The PDK used here is ASAP7 with modified .lib files: the timing, capacitance and power values were changed, while the .lef, .gds and wire RC files are unchanged. All results below are for the modified .lib, and differ from what the original PDK gives.

===== config.mk =====
export PLATFORM = asap7
export DESIGN_NAME = uart_tx_framed
export DESIGN_NICKNAME = d
export VERILOG_FILES = /design/src/rtl/uart_tx_framed.sv
export SDC_FILE = /design/constraint.sdc
export NUM_CORES = 1
export LEC_CHECK = 0
export ABC_AREA = 1
export BUFFER_PORTS_ARGS = -buffer_cell BUFx2_ASAP7_75t_R
export CAP_MARGIN = 20
export CORE_UTILIZATION = 40
export CORNER = TC
export CTS_CLUSTER_SIZE = 20
export DETAILED_ROUTE_END_ITERATION = 8
export GPL_ROUTABILITY_DRIVEN = 0
export SKIP_CTS_REPAIR_TIMING = 1
export SLEW_MARGIN = 10
export SYNTH_ARGS = -nofsm -noshare
export SYNTH_HDL_FRONTEND = slang
export SYNTH_SLANG_ARGS = --single-unit
export TC_NLDM_LIB_FILES = /design/modified/asap7sc7p5t_AO_RVT_TT_nldm_211120.lib /design/modified/asap7sc7p5t_INVBUF_RVT_TT_nldm_220122.lib /design/modified/asap7sc7p5t_OA_RVT_TT_nldm_211120.lib /design/modified/asap7sc7p5t_SIMPLE_RVT_TT_nldm_211120.lib /design/modified/asap7sc7p5t_SEQ_RVT_TT_nldm_220123.lib

===== constraint.sdc =====
# times in ps, capacitances in fF
create_clock -name clk -period 336 [get_ports clk]
set_input_delay 16.8 -clock clk [delete_from_list [all_inputs] [get_ports clk]]
set_output_delay 16.8 -clock clk [all_outputs]
set_load 2 [all_outputs]

===== src/rtl/uart_tx_framed.sv =====
// UART transmitter with an AXI-Stream style input, configurable framing and
// optional CTS flow control. One frame in flight; the line idles high.
module uart_tx_framed #(
  parameter real CLK_FREQ  = 100e6,
  parameter real BAUD_RATE = 9600,
  parameter int  DATA_BITS = 8,
  parameter int  PARITY    = 0,
  parameter int  STOP_BITS = 1,
  parameter int  USE_CTS   = 0
) (
  input  logic                 clk,
  input  logic                 sresetn,
  input  logic                 s_axis_tvalid,
  output logic                 s_axis_tready,
  input  logic [DATA_BITS-1:0] s_axis_tdata,
  input  logic                 cts_n,
  output logic                 serial_data,
  output logic                 busy
);

  localparam int CLKS_PER_BIT = $rtoi(CLK_FREQ / BAUD_RATE);
  localparam int FRAME_BITS   = 1 + DATA_BITS + ((PARITY != 0) ? 1 : 0) + STOP_BITS;
  localparam int BAUD_W       = $clog2(CLKS_PER_BIT);
  localparam int BIT_W        = $clog2(FRAME_BITS + 1);

  localparam logic [BAUD_W-1:0] BAUD_LAST = BAUD_W'(CLKS_PER_BIT - 1);
  localparam logic [BIT_W-1:0]  LAST_DATA = BIT_W'(DATA_BITS);
  localparam logic [BIT_W-1:0]  LAST_BIT  = BIT_W'(FRAME_BITS - 1);

  if (CLKS_PER_BIT < 2) begin : g_bad_baud
    $fatal(1, "uart_tx_framed: CLK_FREQ/BAUD_RATE must be at least 2");
  end
  if (DATA_BITS < 5 || DATA_BITS > 9) begin : g_bad_data_bits
    $fatal(1, "uart_tx_framed: DATA_BITS must be in 5..9");
  end
  if (PARITY < 0 || PARITY > 2) begin : g_bad_parity
    $fatal(1, "uart_tx_framed: PARITY must be 0, 1 or 2");
  end
  if (STOP_BITS != 1 && STOP_BITS != 2) begin : g_bad_stop_bits
    $fatal(1, "uart_tx_framed: STOP_BITS must be 1 or 2");
  end

  typedef enum logic [2:0] {S_IDLE, S_START, S_DATA, S_PAR, S_STOP} state_t;

  state_t               r_state;
  logic [BAUD_W-1:0]    r_baud_cnt;
  logic [BIT_W-1:0]     r_bit_cnt;
  logic [DATA_BITS-1:0] r_shift;
  logic                 r_parity;
  logic                 r_serial;
  logic                 r_busy;
  logic [1:0]           r_cts_sync;

  logic w_cts_ok;
  logic w_accept;
  logic w_bit_end;

  assign w_cts_ok      = (USE_CTS == 0) || !r_cts_sync[1];
  assign s_axis_tready = (r_state == S_IDLE) && w_cts_ok;
  assign w_accept      = s_axis_tvalid && s_axis_tready;
  assign w_bit_end     = (r_baud_cnt == BAUD_LAST);
  // Reset forces the line idle without waiting for a clock edge.
  assign serial_data   = r_serial | ~sresetn;
  assign busy          = r_busy;

  // NOTE: all state updates use non-blocking assignments so every register
  // samples pre-edge values and the block order cannot change behaviour.
  always_ff @(posedge clk) begin
    if (!sresetn) begin
      r_state    <= S_IDLE;
      r_baud_cnt <= '0;
      r_bit_cnt  <= '0;
      r_shift    <= '0;
      r_parity   <= 1'b0;
      r_serial   <= 1'b1;
      r_busy     <= 1'b0;
      r_cts_sync <= 2'b11;
    end else begin
      r_cts_sync <= {r_cts_sync[0], cts_n};
      if (r_state == S_IDLE) begin
        r_baud_cnt <= '0;
        r_bit_cnt  <= '0;
        r_serial   <= 1'b1;
        if (w_accept) begin
          r_state  <= S_START;
          r_shift  <= s_axis_tdata;
          r_parity <= (^s_axis_tdata) ^ (PARITY == 1);
          r_serial <= 1'b0;
          r_busy   <= 1'b1;
        end
      end else if (!w_bit_end) begin
        r_baud_cnt <= r_baud_cnt + 1'b1;
      end else begin
        // Bit boundary: r_bit_cnt is the frame index of the bit just finished.
        r_baud_cnt <= '0;
        r_bit_cnt  <= r_bit_cnt + 1'b1;
        case (r_state)
          S_START: begin
            r_state  <= S_DATA;
            r_serial <= r_shift[0];
            r_shift  <= r_shift >> 1;
          end
          S_DATA: begin
            if (r_bit_cnt == LAST_DATA) begin
              if (PARITY != 0) begin
                r_state  <= S_PAR;
                r_serial <= r_parity;
              end else begin
                r_state  <= S_STOP;
                r_serial <= 1'b1;
              end
            end else begin
              r_serial <= r_shift[0];
              r_shift  <= r_shift >> 1;
            end
          end
          S_PAR: begin
            r_state  <= S_STOP;
            r_serial <= 1'b1;
          end
          S_STOP: begin
            if (r_bit_cnt == LAST_BIT) begin
              r_state   <= S_IDLE;
              r_busy    <= 1'b0;
              r_bit_cnt <= '0;
            end
          end
          default: r_state <= S_IDLE;
        endcase
      end
    end
  end

endmodule


===== asap7_excerpts/config.mk =====
# Some lines of asap7/config.mk
# The design's config.mk overrides what is set with ?=.
export DONT_USE_CELLS          = *x1p*_ASAP7* *xp*_ASAP7*
export DONT_USE_CELLS          += SDF* ICG*
export IO_PLACER_H             ?= M4
export IO_PLACER_V             ?= M5
export PLACE_DENSITY ?= 0.60
export MIN_ROUTING_LAYER       ?= M2
export MIN_CLK_ROUTING_LAYER   ?= M4
export MAX_ROUTING_LAYER       ?= M7

===== asap7_excerpts/tech.lef =====
# Some lines of asap7/lef/asap7_tech_1x_201209.lef
LAYER M1
  TYPE ROUTING ;
  DIRECTION VERTICAL ;
  PITCH 0.036 ;
  WIDTH 0.018 ;
END M1
LAYER M2
  TYPE ROUTING ;
  DIRECTION HORIZONTAL ;
  WIDTH 0.018 ;
  PITCH 0.045 0.036 ;
END M2
LAYER M3
  TYPE ROUTING ;
  DIRECTION VERTICAL ;
  PITCH 0.036 ;
  WIDTH 0.018 ;
END M3
LAYER M4
  TYPE ROUTING ;
  DIRECTION HORIZONTAL ;
  PITCH 0.048 ;
  WIDTH 0.024 ;
END M4
LAYER M5
  TYPE ROUTING ;
  DIRECTION VERTICAL ;
  PITCH 0.048 ;
  WIDTH 0.024 ;
END M5
LAYER M6
  TYPE ROUTING ;
  DIRECTION HORIZONTAL ;
  PITCH 0.064 ;
  WIDTH 0.032 ;
END M6
LAYER M7
  TYPE ROUTING ;
  DIRECTION VERTICAL ;
  PITCH 0.064 ;
  WIDTH 0.032 ;
  TYPE ROUTING ;
  DIRECTION VERTICAL ;
END M7
# Some lines of asap7/lef/asap7sc7p5t_28_R_1x_220121a.lef
SITE asap7sc7p5t
  CLASS CORE ;
  SIZE 0.054 BY 0.270 ;
END asap7sc7p5t

===== asap7_excerpts/setRC.tcl =====
# Some lines of asap7/setRC.tcl
# Resistance in kohm and capacitance in fF, per um of wire. Final timing uses extracted values instead.
set_layer_rc -layer M2 -resistance 4.62311E-02 -capacitance 1.84542E-01
set_layer_rc -layer M3 -resistance 3.63251E-02 -capacitance 1.53955E-01
set_layer_rc -layer M4 -resistance 2.03083E-02 -capacitance 1.89434E-01
set_layer_rc -layer M5 -resistance 1.93005E-02 -capacitance 1.71593E-01
set_layer_rc -layer M6 -resistance 1.18619E-02 -capacitance 1.76146E-01
set_layer_rc -layer M7 -resistance 1.25311E-02 -capacitance 1.47030E-01
set_wire_rc -signal -resistance 3.23151E-02 -capacitance 1.73323E-01
set_wire_rc -clock -resistance 5.13971E-02 -capacitance 1.44549E-01

===== asap7_excerpts/modified/cells.lib =====
/* Modified .lib (not the original ASAP7 values) */
/* An excerpt, not the whole library; the values are the modified ones that the flow read. Cells:
   for some kinds of gate, the type with the most instances after synthesis of run 1. It also covers
   part of the worst setup path after synthesis of run 1. Delay tables are given for some arcs of
   that path, cut to the rows and columns near its slews and loads. Where several tables fit an
   arc's edges, the slowest sets its delay; tables that set no delay on this path are left out. The
   other tables are samples, cut to their first index points. Units and nominal conditions, the same
   in each file, are given once. Other cells, attributes and tables are omitted. */
/* /design/modified/asap7sc7p5t_AO_RVT_TT_nldm_211120.lib (modified) */
library (asap7sc7p5t_AO_RVT_TT_nldm_211120) {
  delay_model : table_lookup;
  capacitive_load_unit (1,ff);
  leakage_power_unit : "1pW";
  time_unit : "1ps";
  voltage_unit : "1V";
  input_threshold_pct_fall : 50;
  input_threshold_pct_rise : 50;
  nom_voltage : 0.7;
  output_threshold_pct_fall : 50;
  output_threshold_pct_rise : 50;
  slew_lower_threshold_pct_fall : 10;
  slew_lower_threshold_pct_rise : 10;
  slew_upper_threshold_pct_fall : 90;
  slew_upper_threshold_pct_rise : 90;
  lu_table_template (delay_template_7x7_x1) {
    variable_1 : input_net_transition;
    variable_2 : total_output_net_capacitance;
  }
  power_lut_template (power_template_7x7_x1) {
    variable_1 : input_transition_time;
    variable_2 : total_output_net_capacitance;
  }
  cell (AOI21x1_ASAP7_75t_R) {
    area : 0.11664;
    leakage_power () {
      value : 91.4105;
    }
    pin (Y) {
      direction : output;
      function : "(!A1 * !B) + (!A2 * !B)";
      timing () {
        related_pin : "B";
        timing_sense : negative_unate;
        timing_type : combinational;
        when : "(A1 * !A2)";
        cell_rise (delay_template_7x7_x1) {
          index_1 ("10, 20, 40, 80");
          index_2 ("0.36, 0.72, 1.44, 2.88, 5.76");
          values ( \
            "10.0986, 11.519, 14.4062, 20.0036, 30.994", \
            "12.8156, 14.583, 17.5646, 23.0978, 34.1243", \
            "16.5008, 18.7866, 22.8265, 29.4852, 40.6754", \
            "21.271, 24.4008, 29.776, 38.7467, 53.0635" \
          );
        }
      }
      internal_power () {
        related_pin : "B";
        when : "(!A1 * !A2)";
        rise_power (power_template_7x7_x1) {
          index_1 ("5, 10");
          index_2 ("0.36, 0.72, 1.44");
          values ( \
            "0.200389, 0.203507, 0.207312", \
            "0.19585, 0.199729, 0.203237" \
          );
        }
      }
    }
    pin (A1) {
      direction : input;
      capacitance : 1.02352;
    }
    pin (A2) {
      direction : input;
      capacitance : 0.886226;
    }
    pin (B) {
      direction : input;
      capacitance : 1.04362;
    }
  }
}
/* /design/modified/asap7sc7p5t_INVBUF_RVT_TT_nldm_220122.lib (modified) */
library (asap7sc7p5t_INVBUF_RVT_TT_nldm_211120) {
  lu_table_template (delay_template_7x7_x1) {
    variable_1 : input_net_transition;
    variable_2 : total_output_net_capacitance;
  }
  cell (BUFx12f_ASAP7_75t_R) {
    area : 0.26244;
    pin (Y) {
      direction : output;
      function : "A";
      timing () {
        related_pin : "A";
        timing_sense : positive_unate;
        timing_type : combinational;
        cell_rise (delay_template_7x7_x1) {
          index_1 ("5, 10, 20");
          index_2 ("5.76, 11.52");
          values ( \
            "23.6905, 27.7293", \
            "26.4592, 30.4933", \
            "31.5026, 35.5175" \
          );
        }
      }
    }
    pin (A) {
      direction : input;
      capacitance : 2.15545;
    }
  }
  cell (BUFx6f_ASAP7_75t_R) {
    area : 0.1458;
    leakage_power () {
      value : 200.543;
    }
    pin (Y) {
      direction : output;
      function : "A";
    }
    pin (A) {
      direction : input;
      capacitance : 1.10664;
    }
  }
  cell (INVx1_ASAP7_75t_R) {
    area : 0.04374;
    leakage_power () {
      value : 22.5099;
    }
    pin (Y) {
      direction : output;
      function : "!A";
      timing () {
        related_pin : "A";
        timing_sense : negative_unate;
        timing_type : combinational;
        cell_rise (delay_template_7x7_x1) {
          index_1 ("5, 10");
          index_2 ("0.72, 1.44");
          values ( \
            "6.21643, 8.85712", \
            "7.82942, 10.4543" \
          );
        }
      }
    }
    pin (A) {
      direction : input;
      capacitance : 0.452547;
    }
  }
}
/* /design/modified/asap7sc7p5t_OA_RVT_TT_nldm_211120.lib (modified) */
library (asap7sc7p5t_OA_RVT_TT_nldm_211120) {
  lu_table_template (delay_template_7x7_x1) {
    variable_1 : input_net_transition;
    variable_2 : total_output_net_capacitance;
  }
  cell (OAI21x1_ASAP7_75t_R) {
    area : 0.11664;
    leakage_power () {
      value : 56.034;
    }
    pin (Y) {
      direction : output;
      function : "(!A1 * !A2) + (!B)";
      timing () {
        related_pin : "B";
        timing_sense : negative_unate;
        timing_type : combinational;
        when : "(!A1 * A2)";
        cell_fall (delay_template_7x7_x1) {
          index_1 ("10, 20");
          index_2 ("0.72, 1.44");
          values ( \
            "11.5822, 14.0213", \
            "14.6532, 17.7074" \
          );
        }
      }
    }
    pin (A1) {
      direction : input;
      capacitance : 1.22364;
    }
    pin (A2) {
      direction : input;
      capacitance : 1.04775;
    }
    pin (B) {
      direction : input;
      capacitance : 1.37576;
    }
  }
}
/* /design/modified/asap7sc7p5t_SIMPLE_RVT_TT_nldm_211120.lib (modified) */
library (asap7sc7p5t_SIMPLE_RVT_TT_nldm_211120) {
  lu_table_template (delay_template_7x7_x1) {
    variable_1 : input_net_transition;
    variable_2 : total_output_net_capacitance;
  }
  power_lut_template (power_template_7x7_x1) {
    variable_1 : input_transition_time;
    variable_2 : total_output_net_capacitance;
  }
  cell (AND2x4_ASAP7_75t_R) {
    area : 0.1458;
    pin (Y) {
      direction : output;
      function : "(A * B)";
      timing () {
        related_pin : "B";
        timing_sense : positive_unate;
        timing_type : combinational;
        cell_rise (delay_template_7x7_x1) {
          index_1 ("40, 80, 160");
          index_2 ("2.88, 5.76");
          values ( \
            "24.3144, 27.4625", \
            "29.9065, 33.0857", \
            "37.1828, 40.535" \
          );
        }
      }
    }
    pin (A) {
      direction : input;
      capacitance : 0.777343;
    }
    pin (B) {
      direction : input;
      capacitance : 0.749677;
    }
  }
  cell (AND3x1_ASAP7_75t_R) {
    area : 0.08748;
    leakage_power () {
      value : 40.304;
    }
    pin (Y) {
      direction : output;
      function : "(A * B * C)";
      internal_power () {
        related_pin : "C";
        rise_power (power_template_7x7_x1) {
          index_1 ("5, 10, 20");
          index_2 ("0.72, 1.44, 2.88");
          values ( \
            "0.109611, 0.114392, 0.119531", \
            "0.106006, 0.110569, 0.115738", \
            "0.100692, 0.104832, 0.1074" \
          );
        }
      }
    }
    pin (A) {
      direction : input;
      capacitance : 0.448214;
    }
    pin (B) {
      direction : input;
      capacitance : 0.420291;
    }
    pin (C) {
      direction : input;
      capacitance : 0.41974;
    }
  }
  cell (NAND2x1_ASAP7_75t_R) {
    area : 0.08748;
    leakage_power () {
      value : 74.8131;
    }
    pin (Y) {
      direction : output;
      function : "(!A) + (!B)";
      timing () {
        related_pin : "A";
        timing_sense : negative_unate;
        timing_type : combinational;
        cell_rise (delay_template_7x7_x1) {
          index_1 ("5, 10, 20");
          index_2 ("0.72, 1.44");
          values ( \
            "13.6978, 17.6105", \
            "15.9621, 20.0033", \
            "20.7909, 24.7559" \
          );
        }
      }
    }
    pin (A) {
      direction : input;
      capacitance : 1.04959;
    }
    pin (B) {
      direction : input;
      capacitance : 1.04975;
    }
  }
  cell (NOR2x1_ASAP7_75t_R) {
    area : 0.08748;
    leakage_power () {
      value : 59.9058;
    }
    pin (Y) {
      direction : output;
      function : "(!A * !B)";
      timing () {
        related_pin : "A";
        timing_sense : negative_unate;
        timing_type : combinational;
        cell_rise (delay_template_7x7_x1) {
          index_1 ("5, 10, 20");
          index_2 ("0.72, 1.44");
          values ( \
            "12.8197, 16.695", \
            "14.8966, 18.8025", \
            "18.1941, 22.5404" \
          );
        }
      }
    }
    pin (A) {
      direction : input;
      capacitance : 0.951292;
    }
    pin (B) {
      direction : input;
      capacitance : 0.966321;
    }
  }
  cell (OR2x2_ASAP7_75t_R) {
    area : 0.08748;
    leakage_power () {
      value : 66.0818;
    }
    pin (Y) {
      direction : output;
      function : "(A) + (B)";
      timing () {
        related_pin : "A";
        timing_sense : positive_unate;
        timing_type : combinational;
        cell_rise (delay_template_7x7_x1) {
          index_1 ("5, 10");
          index_2 ("1.44, 2.88");
          values ( \
            "25.7923, 30.4954", \
            "28.2516, 32.9769" \
          );
        }
      }
    }
    pin (A) {
      direction : input;
      capacitance : 0.496583;
    }
    pin (B) {
      direction : input;
      capacitance : 0.510349;
    }
  }
  cell (XOR2x2_ASAP7_75t_R) {
    area : 0.16038;
    leakage_power () {
      value : 112.469;
    }
    pin (Y) {
      direction : output;
      function : "(A * !B) + (!A * B)";
      timing () {
        related_pin : "A";
        timing_sense : positive_unate;
        timing_type : combinational;
        when : "!B";
        cell_rise (delay_template_7x7_x1) {
          index_1 ("5, 10, 20");
          index_2 ("1.44, 2.88");
          values ( \
            "30.2365, 35.3645", \
            "31.8199, 36.9444", \
            "34.7559, 39.8565" \
          );
        }
      }
    }
    pin (A) {
      direction : input;
      capacitance : 0.672211;
    }
    pin (B) {
      direction : input;
      capacitance : 0.709583;
    }
  }
}
/* /design/modified/asap7sc7p5t_SEQ_RVT_TT_nldm_220123.lib (modified) */
library (asap7sc7p5t_SEQ_RVT_TT_nldm_220123) {
  lu_table_template (delay_template_7x7) {
    variable_1 : input_net_transition;
    variable_2 : total_output_net_capacitance;
  }
  power_lut_template (passive_power_template_7x1) {
    variable_1 : input_transition_time;
  }
  cell (DFFHQNx1_ASAP7_75t_R) {
    area : 0.2916;
    leakage_power () {
      value : 186.087;
    }
    pin (QN) {
      direction : output;
      function : "IQN";
      timing () {
        related_pin : "CLK";
        timing_sense : non_unate;
        timing_type : rising_edge;
        cell_fall (delay_template_7x7) {
          index_1 ("5, 10");
          index_2 ("1.44, 2.88, 5.76");
          values ( \
            "49.1102, 57.1766, 69.2301", \
            "50.7955, 58.8626, 70.9165" \
          );
        }
      }
    }
    pin (CLK) {
      direction : input;
      capacitance : 0.446252;
      internal_power () {
        when : "(!D * !QN)";
        fall_power (passive_power_template_7x1) {
          index_1 ("5, 10");
          values ( \
            "0.728773, 0.724414" \
          );
        }
      }
    }
    pin (D) {
      direction : input;
      capacitance : 0.525293;
    }
    ff (IQN,IQNN) {
      clocked_on : "CLK";
      next_state : "!D";
    }
  }
}

# results with the modified .lib
**Cells and area after synthesis of run 1, for the excerpt's cell types**

Instances and area:

| library cell | count | area of all instances (um^2) |
|---|---|---|
| INVx1 | 38 | 1.662 |
| DFFHQNx1 | 31 | 9.040 |
| AND3x1 | 23 | 2.012 |
| AOI21x1 | 21 | 2.449 |
| NOR2x1 | 21 | 1.837 |
| NAND2x1 | 14 | 1.225 |
| OAI21x1 | 7 | 0.816 |
| BUFx6f | 6 | 0.875 |
| BUFx12f | 3 | 0.787 |
| XOR2x2 | 3 | 0.481 |
| AND2x4 | 3 | 0.437 |
| OR2x2 | 1 | 0.087 |
| other types (13) | 67 | 8.063 |
| total | 238 | 29.772 |

**Slew, load and delay along the worst setup path after synthesis of run 1**

Ideal clock, no wire load.

- Kind: register to register
- Clock arrival at the launching flip-flop: 0.0 ps

Arc by arc:

| library cell | timing arc | edges | input transition (ps) | fanout | output load (fF) | cell delay (ps) |
|---|---|---|---|---|---|---|
| DFFHQNx1 | CLK -> QN | rise -> fall | 0.0 | 7 | 4.70 | 63.1 |
| AND3x4 | C -> Y | fall -> fall | 45.0 | 1 | 2.15 | 35.2 |
| BUFx12f | A -> Y | fall -> fall | 9.7 | 10 | 10.19 | 30.9 |
| AOI21x1 | B -> Y | fall -> rise | 17.7 | 5 | 4.32 | 27.9 |
| AND2x4 | B -> Y | rise -> rise | 43.4 | 2 | 2.61 | 24.5 |
| BUFx12f | A -> Y | rise -> rise | 10.3 | 10 | 5.56 | 26.5 |
| OAI21x1 | B -> Y | rise -> fall | 14.4 | 1 | 1.04 | 14.1 |
| AOI21x1 | B -> Y | fall -> rise | 21.1 | 1 | 0.53 | 13.8 |

- Arrival time: 236.1 ps
- Required time: 315.6 ps
- Slack: 79.5 ps

# results with the modified .lib
==> results of run 1 <==
==> stage by stage <==
stage	cell area (um^2)	power, mW	hold slack (ps)
after detailed placement	30.8	0.244	55.7
after global placement	30.8	0.244	55.8
after floorplan	29.8	0.257	18.3
after global routing	32.4	0.313	1.98
final	32.4	0.303	5.23
after CTS	31.4	0.301	-42.3
==> power groups by stage <==
stage	registers [mW]	clock network, mW	logic [mW]
detailed placement	0.168	0	0.0765
floorplan	0.167	0	0.0903
global route	0.162	0.0673	0.0840
CTS	0.161	0.0630	0.0768
finish	0.161	0.0620	0.0796
global placement	0.168	0	0.0764
==> how the worst min path moves through the flow <==
stage | startpoint | end | slack (ps) | cells past startpoint
CTS | sresetn | r_baud_cnt[0]$_SDFF_PP0_ | -42 | 2
finish | sresetn | r_baud_cnt[1]$_SDFF_PP0_ | 5 | 4
floorplan | sresetn | r_baud_cnt[0]$_SDFF_PP0_ | 18 | 1
detailed placement | r_serial$_SDFFE_PN1P_ | r_serial$_SDFFE_PN1P_ | 56 | 1
global route | sresetn | r_baud_cnt[1]$_SDFF_PP0_ | 2 | 4
global placement | r_serial$_SDFFE_PN1P_ | r_serial$_SDFFE_PN1P_ | 56 | 1
==> placed cells by master (no fill, tap or decap), drive strengths merged <==
cell	n
AOI211	1
XOR2	3
AO31	12
DFFHQN	31
INV	46
NOR2	22
OR2	1
AND3	24
BUF	33
AO21	9
AND4	11
AND2	23
NAND2	16
OAI21	7
OA21	3
AOI21	21
==> area by class of cell <==
cell class / count / area (um^2)
repair buffers: 28 / 2.06
flip-flops and latches: 31 / 9.04
inverters: 43 / 2.00
multi-input cells: 153 / 16.9
fillers: 406 / 39.5
well taps: 62 / 1.81
clock inverters: 3 / 0.219
clock buffers: 5 / 0.365
==> state kept, by name, summed over array words and instances, names as in the netlist <==
name        flops
r_shift         8
r_serial        1
r_bit_cnt       4
r_baud_cnt     14
busy            1
r_state         3
==> critical path, cell delays in order, from the launching register on <==
cell and delay [ps]:
DFFHQNx1_ASAP7_75t_R 82, AND3x4_ASAP7_75t_R 47, BUFx2_ASAP7_75t_R 47
==> kinds of logic (layout without fill, tap and decap cells) <==
kind of cell              count (synthesis)  count (layout)  share of synthesized area [%]
AOI/OAI and AO/OA                        53              53                           24.6
xor gates and xnor gates                  3               3                           1.62
and+or+nand+nor                          97              97                           30.6
DFF                                      31              31                           30.4
buffers and inverters                    54              79                           12.8
==> metal layers <==
layer,GRT usage [%],vias to the layer above,wire [um]
M3,9.24,49,206
M2,11.9,990,204
M7,0,-,0
M6,0,0,0
M1,-,819,-
M5,1.66,0,10
M4,1.52,14,20
==> impl_metrics.env, run 1 <==
export IMPL_layout_drive_gt1_share_pct=33.1
export IMPL_power_per_cell_area_nw_per_um2=9340
export IMPL_post_synth_cell_area_avg_um2=0.125
export IMPL_fp_row_count=31
export IMPL_period_needed_ps=281
export IMPL_setup_repair_after_global_routing_missed_its_margin="no"
export IMPL_endpoint="s_axis_tready"
export IMPL_combinational_share_of_power_pct=26.3
export IMPL_critPathRequiredTime_ps=319
export IMPL_reg2reg_depth=8
export IMPL_hold_violations=0
export IMPL_vdd_drop_max_uv=2030
export IMPL_ctsLongestPathBuffers=2
export IMPL_grt_pass1_wl_um=731
export IMPL_port_buffers=13
export IMPL_critical_path_arrival_ps=264
export IMPL_routed_via_count=1872
export IMPL_antenna_cells_inserted=0
export IMPL_yosysWarningCount=1
export IMPL_finalSetupTns_ps=0
export IMPL_synth_async_sr_flop_share_pct=0
export IMPL_fp_dieH_um=10.6
export IMPL_timing_worst_setup_path_type="reg -> out"
export IMPL_switching_share_pct=30.4
export IMPL_postRouteAntennaNets=0
export IMPL_clock_skew_final_ps=7.95
export IMPL_number_of_global_route_vias_before_repair=1713
export IMPL_areaGrowthSynthToFinish_pct=8.87
export IMPL_p_int_uw=211
export IMPL_seqPwrFrac_pct=53.2
export IMPL_post_place_ws_ps=79.9
export IMPL_outcome="finished clean"
export IMPL_final_cells=325
export IMPL_timing_critical_path_from="r_state[2]$_SDFFE_PN0P_"
export IMPL_instance_count_of_the_mapped_netlist=238
export IMPL_drtIter0Drc=37
export IMPL_cts_buffers=5
export IMPL_slew_headroom_pct=72.1
export IMPL_layout_worst_path_cycle_share_pct=83.6
export IMPL_timing_final_setup_violations=0
export IMPL_drt_vias_per_instance=5.76
export IMPL_worst_setup_path_end_kind="primary output"
export IMPL_cts_sinks=31
export IMPL_synthDominantAreaCellType="DFFHQNx1_ASAP7_75t_R"
export IMPL_post_synth_top_area_fraction_pct=30.4
export IMPL_start_util_pct=41.4
export IMPL_fp_dieArea_um2=113
export IMPL_total_switching_power_uw=91.9
export IMPL_synth_ff_type="DFFHQNx1_ASAP7_75t_R"
export IMPL_worstReg2RegEnd="r_shift[0]$_SDFFE_PN0P_"
export IMPL_chipWidth_um=10.6
export IMPL_static_leakage_power_nw=16.8
export IMPL_design_core_area_um2=71.9
export IMPL_finalWirelength_um=441
export IMPL_grt_overflow_total=0
export IMPL_timing_worst_slew_pin_value_ps=89.2
export IMPL_p_clk_share_pct=20.5
export IMPL_synth_top_cells_by_area="DFFHQNx1_ASAP7_75t_R, AO31x2_ASAP7_75t_R, AOI21x1_ASAP7_75t_R"
export IMPL_post_synth_num_cell_types=25
export IMPL_finalCoreUtilization_pct=45.1
export IMPL_hold_path_class="in -> reg"
export IMPL_yosysSeqAreaShare_pct=30.4
export IMPL_worst_skew_pair_late_latency_ps=85
export IMPL_worstReg2RegStart="r_baud_cnt[0]$_SDFF_PP0_"
export IMPL_max_cap_viol_count=0
export IMPL_ys_top_cells_by_count="INVx1_ASAP7_75t_R, DFFHQNx1_ASAP7_75t_R, AND3x1_ASAP7_75t_R"
export IMPL_detail_route_wl_per_cell_um=1.36
export IMPL_max_clock_freq_mhz=3560
export IMPL_hpwl_um=309
export IMPL_netlist_area_um2=29.8
export IMPL_report_final_slew_viol_count=0
export IMPL_ios=15
export IMPL_globalRouteTotalUtil_pct=5.00
export IMPL_design_final_nets=274
export IMPL_worst_setup_hold_path_clk_slew_ps=52
export IMPL_tritoncts="done"
export IMPL_drc=0
export IMPL_dr_pass1_iters=2
export IMPL_final_setup_worst_slack_ps=55.3
export IMPL_worst_path_max_fanout=19
export IMPL_worst_r2r_setup_slack_ps=69
export IMPL_synth_most_common_cell="INVx1_ASAP7_75t_R"
export IMPL_cts_htree_levels=2
export IMPL_placedCellCount=303
export IMPL_largest_net_degree_at_the_start_of_global_routing=22
export IMPL_crit_path_start_kind="flop"
export IMPL_ys_ff_latch=31
export IMPL_postSynthNetCount=250
export IMPL_cts_root_buffer="BUFx2_ASAP7_75t_R"
Note: power is estimated with default switching activity, not from simulation.
==> run 2, diff against run 1 <==
clock period = 270 ps   (was 336 ps; I/O delays follow)
# results with the modified .lib
==> impl_metrics.env, run 2 (same netlist as run 1, synthesis figures left out) <==
export IMPL_static_leakage_power_nw=17.9
export IMPL_multi_input_comb_area_um2=17.1
export IMPL_critPathRequiredTime_ps=337
export IMPL_worst_path_max_fanout=21
export IMPL_hpwl_um=313
export IMPL_slew_headroom_pct=75.7
export IMPL_postRouteAntennaNets=0
export IMPL_reg2reg_depth=8
export IMPL_placed_area_um2=31.2
export IMPL_globalRouteTotalUtil_pct=5.09
export IMPL_design_final_nets=284
export IMPL_chipWidth_um=10.6
export IMPL_register_name_with_the_most_flops="r_baud_cnt"
export IMPL_antenna_cells_inserted=0
export IMPL_layout_worst_path_cycle_share_pct=97.0
export IMPL_final_setup_worst_slack_ps=8.19
export IMPL_outcome="finished clean"
export IMPL_critical_path_max_stage_delay_ps=71
export IMPL_detail_route_wl_per_cell_um=1.37
export IMPL_timing_worst_slew_pin_value_ps=77.8
export IMPL_cts_buffers=5
export IMPL_worst_hold_startpoint="sresetn"
export IMPL_hold_path_class="in -> reg"
export IMPL_num_fill_cells=416
export IMPL_reg_largest_list="r_baud_cnt: 14 flops, r_shift: 8 flops, r_bit_cnt: 4 flops"
export IMPL_worstPathCellList="NOR2x2 -> AND2x4 -> AND2x4 -> AOI21x1 -> INVx4 -> AND4x1 -> INVx1 -> AOI21x1"
export IMPL_dr_pass1_iters=2
export IMPL_setup_repair_after_global_routing_missed_its_margin="no"
export IMPL_vdd_drop_max_uv=2540
export IMPL_final_common_cell="INVx1_ASAP7_75t_R"
export IMPL_period_needed_ps=262
export IMPL_worstReg2RegStart="r_baud_cnt[0]$_SDFF_PP0_"
export IMPL_finalWirelength_um=460
export IMPL_fp_row_count=31
export IMPL_design_area_um2=33.4
export IMPL_worst_setup_path_end_kind="flop"
export IMPL_drc=0
export IMPL_seq_area_um2=9.07
export IMPL_hold_path_depth=5
export IMPL_timing_final_setup_violations=0
export IMPL_areaGrowthSynthToFinish_pct=12.1
export IMPL_port_buffers=13
export IMPL_post_place_ws_ps=15.3
export IMPL_largest_net_degree_at_the_start_of_global_routing=22
export IMPL_layout_drive_gt1_share_pct=35.9
export IMPL_ios=15
export IMPL_cts_root_buffer="BUFx2_ASAP7_75t_R"
export IMPL_number_of_global_route_vias_before_repair=1748
export IMPL_worst_skew_pair_late_latency_ps=82
export IMPL_design_core_area_um2=71.9
export IMPL_max_clock_freq_mhz=3820
export IMPL_drt_vias_per_instance=5.76
export IMPL_power_per_cell_area_nw_per_um2=11500
export IMPL_finalCoreUtilization_pct=46.5
export IMPL_tritoncts="done"
export IMPL_routed_via_count=1930
export IMPL_drtIter0Drc=38
export IMPL_grt_overflow_total=0
export IMPL_layout_cells_most_common_list="INVx1_ASAP7_75t_R, BUFx2_ASAP7_75t_R, DFFHQNx1_ASAP7_75t_R"
export IMPL_max_cap_viol_count=0
export IMPL_grt_pass1_wl_um=751
export IMPL_ctsLongestPathBuffers=2
export IMPL_timing_critical_path_from="r_baud_cnt[0]$_SDFF_PP0_"
export IMPL_hold_violations=0
export IMPL_worst_setup_hold_path_clk_slew_ps=45
export IMPL_cts_htree_levels=2
export IMPL_timing_worst_setup_path_type="reg -> reg"
export IMPL_fp_dieH_um=10.6
export IMPL_report_final_slew_viol_count=0
export IMPL_largest_register_ffs=14
export IMPL_fp_dieArea_um2=113
export IMPL_clock_skew_final_ps=6.45
export IMPL_start_util_pct=41.4
export IMPL_crit_path_max_delay_cell_type="DFFHQNx1_ASAP7_75t_R"
export IMPL_cts_sinks=31
export IMPL_crit_path_start_kind="flop"
export IMPL_critical_path_arrival_ps=329
[run 2: changes by cell type in the layout (fill, tap and decap cells not counted), sizes merged]
cell / previous run / this run
BUF: 33 / 42
NAND2: 16 / 17
[run 2: cell type report]
cell class                 instances  share of cell area [%]
tap                               62                    5.41
multi-input combinational        154                    51.1
timing repair buffer              37                    8.73
clock inverter                     3                   0.480
sequential                        31                    27.2
inverter                          43                    5.98
clock buffer                       5                    1.09
[run 2: worst paths after layout]
path                        endpoint  slack [ps]
min            r_serial$_SDFFE_PN1P_           4
min reg2reg    r_serial$_SDFFE_PN1P_          54
max reg2reg  r_shift[1]$_SDFFE_PN0P_           8
max          r_shift[1]$_SDFFE_PN0P_           8
[run 2: critical path: cells and delay by family, from the launching register on]
family                 cells  cell delay (ps)
AO/OA/AOI/OAI              2               30
buffers and inverters      2               38
AND/OR/NAND/NOR            4              103
flip-flops                 1               71
[run 2: routing by layer]
metal / up-vias / global-route usage (%) / routed length, um / part of all wire, %
M1: 840 / - / - / -
M2: 1027 / 12.0 / 207 / 45
M3: 49 / 9.68 / 222 / 48
M4: 14 / 1.63 / 22 / 4.8
M5: 0 / 1.40 / 8 / 1.7
M6: 0 / 0 / 0 / 0
M7: - / 0 / 0 / 0
[run 2: power by group]
| part | internal, mW | total (mW) | switching (mW) | leakage, nW |
|---|---|---|---|---|
| Combinational | 0.0511 | 0.111 | 0.0596 | 12.0 |
| Clock | 0.0265 | 0.0713 | 0.0448 | 0.223 |
| Sequential | 0.192 | 0.201 | 0.00900 | 5.63 |
| Total | 0.269 | 0.383 | 0.113 | 17.9 |
[run 2: metrics by stage]
| stage | power (mW) | TNS, ps | instances | hold WS (ps) |
|---|---|---|---|---|
| after detailed placement | 0.306 | 0 | 307 | 54.0 |
| final | 0.383 | 0 | 335 | 3.88 |
| after floorplan | 0.320 | 0 | 238 | 15.0 |
| after global placement | 0.306 | 0 | 307 | 53.8 |
| after global routing | 0.395 | 0 | 335 | 1.39 |
| after CTS | 0.371 | -4.23 | 315 | -42.1 |
==> run 3, diff against run 2 <==
CORE_UTILIZATION = 56   (was 40)
PLACE_DENSITY = 0.76   (was default)
# results with the modified .lib
==> impl_metrics.env, run 3 (same netlist as run 1, synthesis figures left out) <==
export IMPL_largest_register_ffs=14
export IMPL_timing_worst_slew_pin_value_ps=79.4
export IMPL_worst_setup_path_end_kind="flop"
export IMPL_slew_headroom_pct=75.2
export IMPL_finalSetupTns_ps=0
export IMPL_globalRouteTotalUtil_pct=6.15
export IMPL_grt_pass1_wl_um=684
export IMPL_layout_worst_path_cycle_share_pct=95.7
export IMPL_port_buffers=13
export IMPL_cts_htree_levels=2
export IMPL_worst_skew_pair_late_latency_ps=83
export IMPL_postRouteAntennaNets=0
export IMPL_report_final_slew_viol_count=0
export IMPL_drt_vias_per_instance=5.87
export IMPL_antenna_cells_inserted=0
export IMPL_critical_path_arrival_ps=324
export IMPL_period_needed_ps=258
export IMPL_timing_worst_setup_path_type="reg -> reg"
export IMPL_drtIter0Drc=5
export IMPL_drc=0
export IMPL_worst_setup_hold_path_clk_slew_ps=47
export IMPL_tritoncts="done"
export IMPL_critPathRequiredTime_ps=336
export IMPL_clock_skew_final_ps=7.02
export IMPL_post_place_ws_ps=15.6
export IMPL_routedLengthm2_um=181
export IMPL_routed_via_count=1895
export IMPL_register_name_with_the_most_flops="r_baud_cnt"
export IMPL_number_of_global_route_vias_before_repair=1660
export IMPL_hold_path_class="in -> reg"
export IMPL_layout_cells_most_common_list="INVx1_ASAP7_75t_R, BUFx2_ASAP7_75t_R, DFFHQNx1_ASAP7_75t_R"
export IMPL_fp_dieArea_um2=86.3
export IMPL_vdd_drop_max_uv=2670
export IMPL_design_final_nets=282
export IMPL_setup_repair_after_global_routing_missed_its_margin="no"
export IMPL_hold_violations=0
export IMPL_hpwl_um=305
export IMPL_route_m3_wl_um=217
export IMPL_max_cap_viol_count=0
export IMPL_layout_drive_gt1_share_pct=35.8
export IMPL_static_leakage_power_nw=17.8
export IMPL_grt_overflow_total=0
export IMPL_final_common_cell="INVx1_ASAP7_75t_R"
export IMPL_finalCoreUtilization_pct=65.0
export IMPL_power_per_cell_area_nw_per_um2=11600
export IMPL_design_core_area_um2=50.8
export IMPL_timing_final_setup_violations=0
export IMPL_detail_route_wl_per_cell_um=1.34
export IMPL_chipWidth_um=9.29
export IMPL_num_fill_cells=292
export IMPL_final_setup_worst_slack_ps=11.5
export IMPL_reg_largest_list="r_baud_cnt: 14 flops, r_shift: 8 flops, r_bit_cnt: 4 flops"
export IMPL_fp_dieH_um=9.29
export IMPL_ctsLongestPathBuffers=2
export IMPL_crit_path_start_kind="flop"
export IMPL_fp_row_count=26
export IMPL_areaGrowthSynthToFinish_pct=10.8
export IMPL_cts_root_buffer="BUFx2_ASAP7_75t_R"
export IMPL_worst_path_max_fanout=21
export IMPL_ios=15
export IMPL_post_layout_total_power_uw=382
export IMPL_max_clock_freq_mhz=3870
export IMPL_largest_net_degree_at_the_start_of_global_routing=22
export IMPL_cts_sinks=31
export IMPL_outcome="finished clean"
export IMPL_dr_wl_m4_um=20
export IMPL_start_util_pct=58.6
export IMPL_dr_pass1_iters=3
export IMPL_finalWirelength_um=433
export IMPL_cts_buffers=5
[run 3: final timing paths]
check	startpoint	slack, ps	cells after the start	endpoint
setup / recovery	r_baud_cnt[0]$_SDFF_PP0_	12	7	r_state[0]$_SDFFE_PN0P_
hold / removal	sresetn	2	5	r_serial$_SDFFE_PN1P_
setup reg to reg	r_baud_cnt[0]$_SDFF_PP0_	12	7	r_state[0]$_SDFFE_PN0P_
hold reg to reg	r_serial$_SDFFE_PN1P_	55	1	r_serial$_SDFFE_PN1P_
[run 3: power by group]
group | leakage [nW] | switching (mW) | internal, mW
sequential | 5.63 | 0.00867 | 0.192
clock | 0.268 | 0.0469 | 0.0282
combinational | 11.9 | 0.0591 | 0.0479
total | 17.8 | 0.115 | 0.268
[run 3: area by class of cell]
class / instances / area, um^2 / share of cell area, %
clock buffers: 5 / 0.365 / 1.10
flip-flops and latches: 31 / 9.07 / 27.5
multi-input cells: 154 / 17.1 / 51.7
inverters: 43 / 2.01 / 6.10
repair buffers: 35 / 2.74 / 8.31
clock inverters: 3 / 0.219 / 0.663
well taps: 52 / 1.52 / 4.60
[run 3: critical path, stage by stage (launching register included)]
cell and delay [ps]:
DFFHQNx1_ASAP7_75t_R 72, NOR2x2_ASAP7_75t_R 33, AND2x4_ASAP7_75t_R 27, AND2x4_ASAP7_75t_R 17, AOI21x1_ASAP7_75t_R 27, INVx5_ASAP7_75t_R 27
AO31x2_ASAP7_75t_R 24, AOI21x1_ASAP7_75t_R 11
[run 3: stage by stage]
step / area (um^2) / hold WS [ps] / cells
floorplan: 29.8 / 15.0 / 238
global placement: 30.8 / 53.1 / 296
detailed placement: 30.8 / 53.7 / 296
CTS: 31.4 / -44.9 / 304
global route: 33.0 / 1.39 / 323
finish: 33.0 / 1.94 / 323
[run 3: per-layer routing]
| metal | share of wire (%) | track usage, % | vias up |
|---|---|---|---|
| M4 | 4.6 | 2.16 | 13 |
| M6 | 0 | 0 | 0 |
| M2 | 42 | 13.6 | 997 |
| M7 | 0 | 0 | - |
| M1 | - | - | 836 |
| M3 | 50 | 11.7 | 49 |
| M5 | 3.0 | 2.55 | 0 |
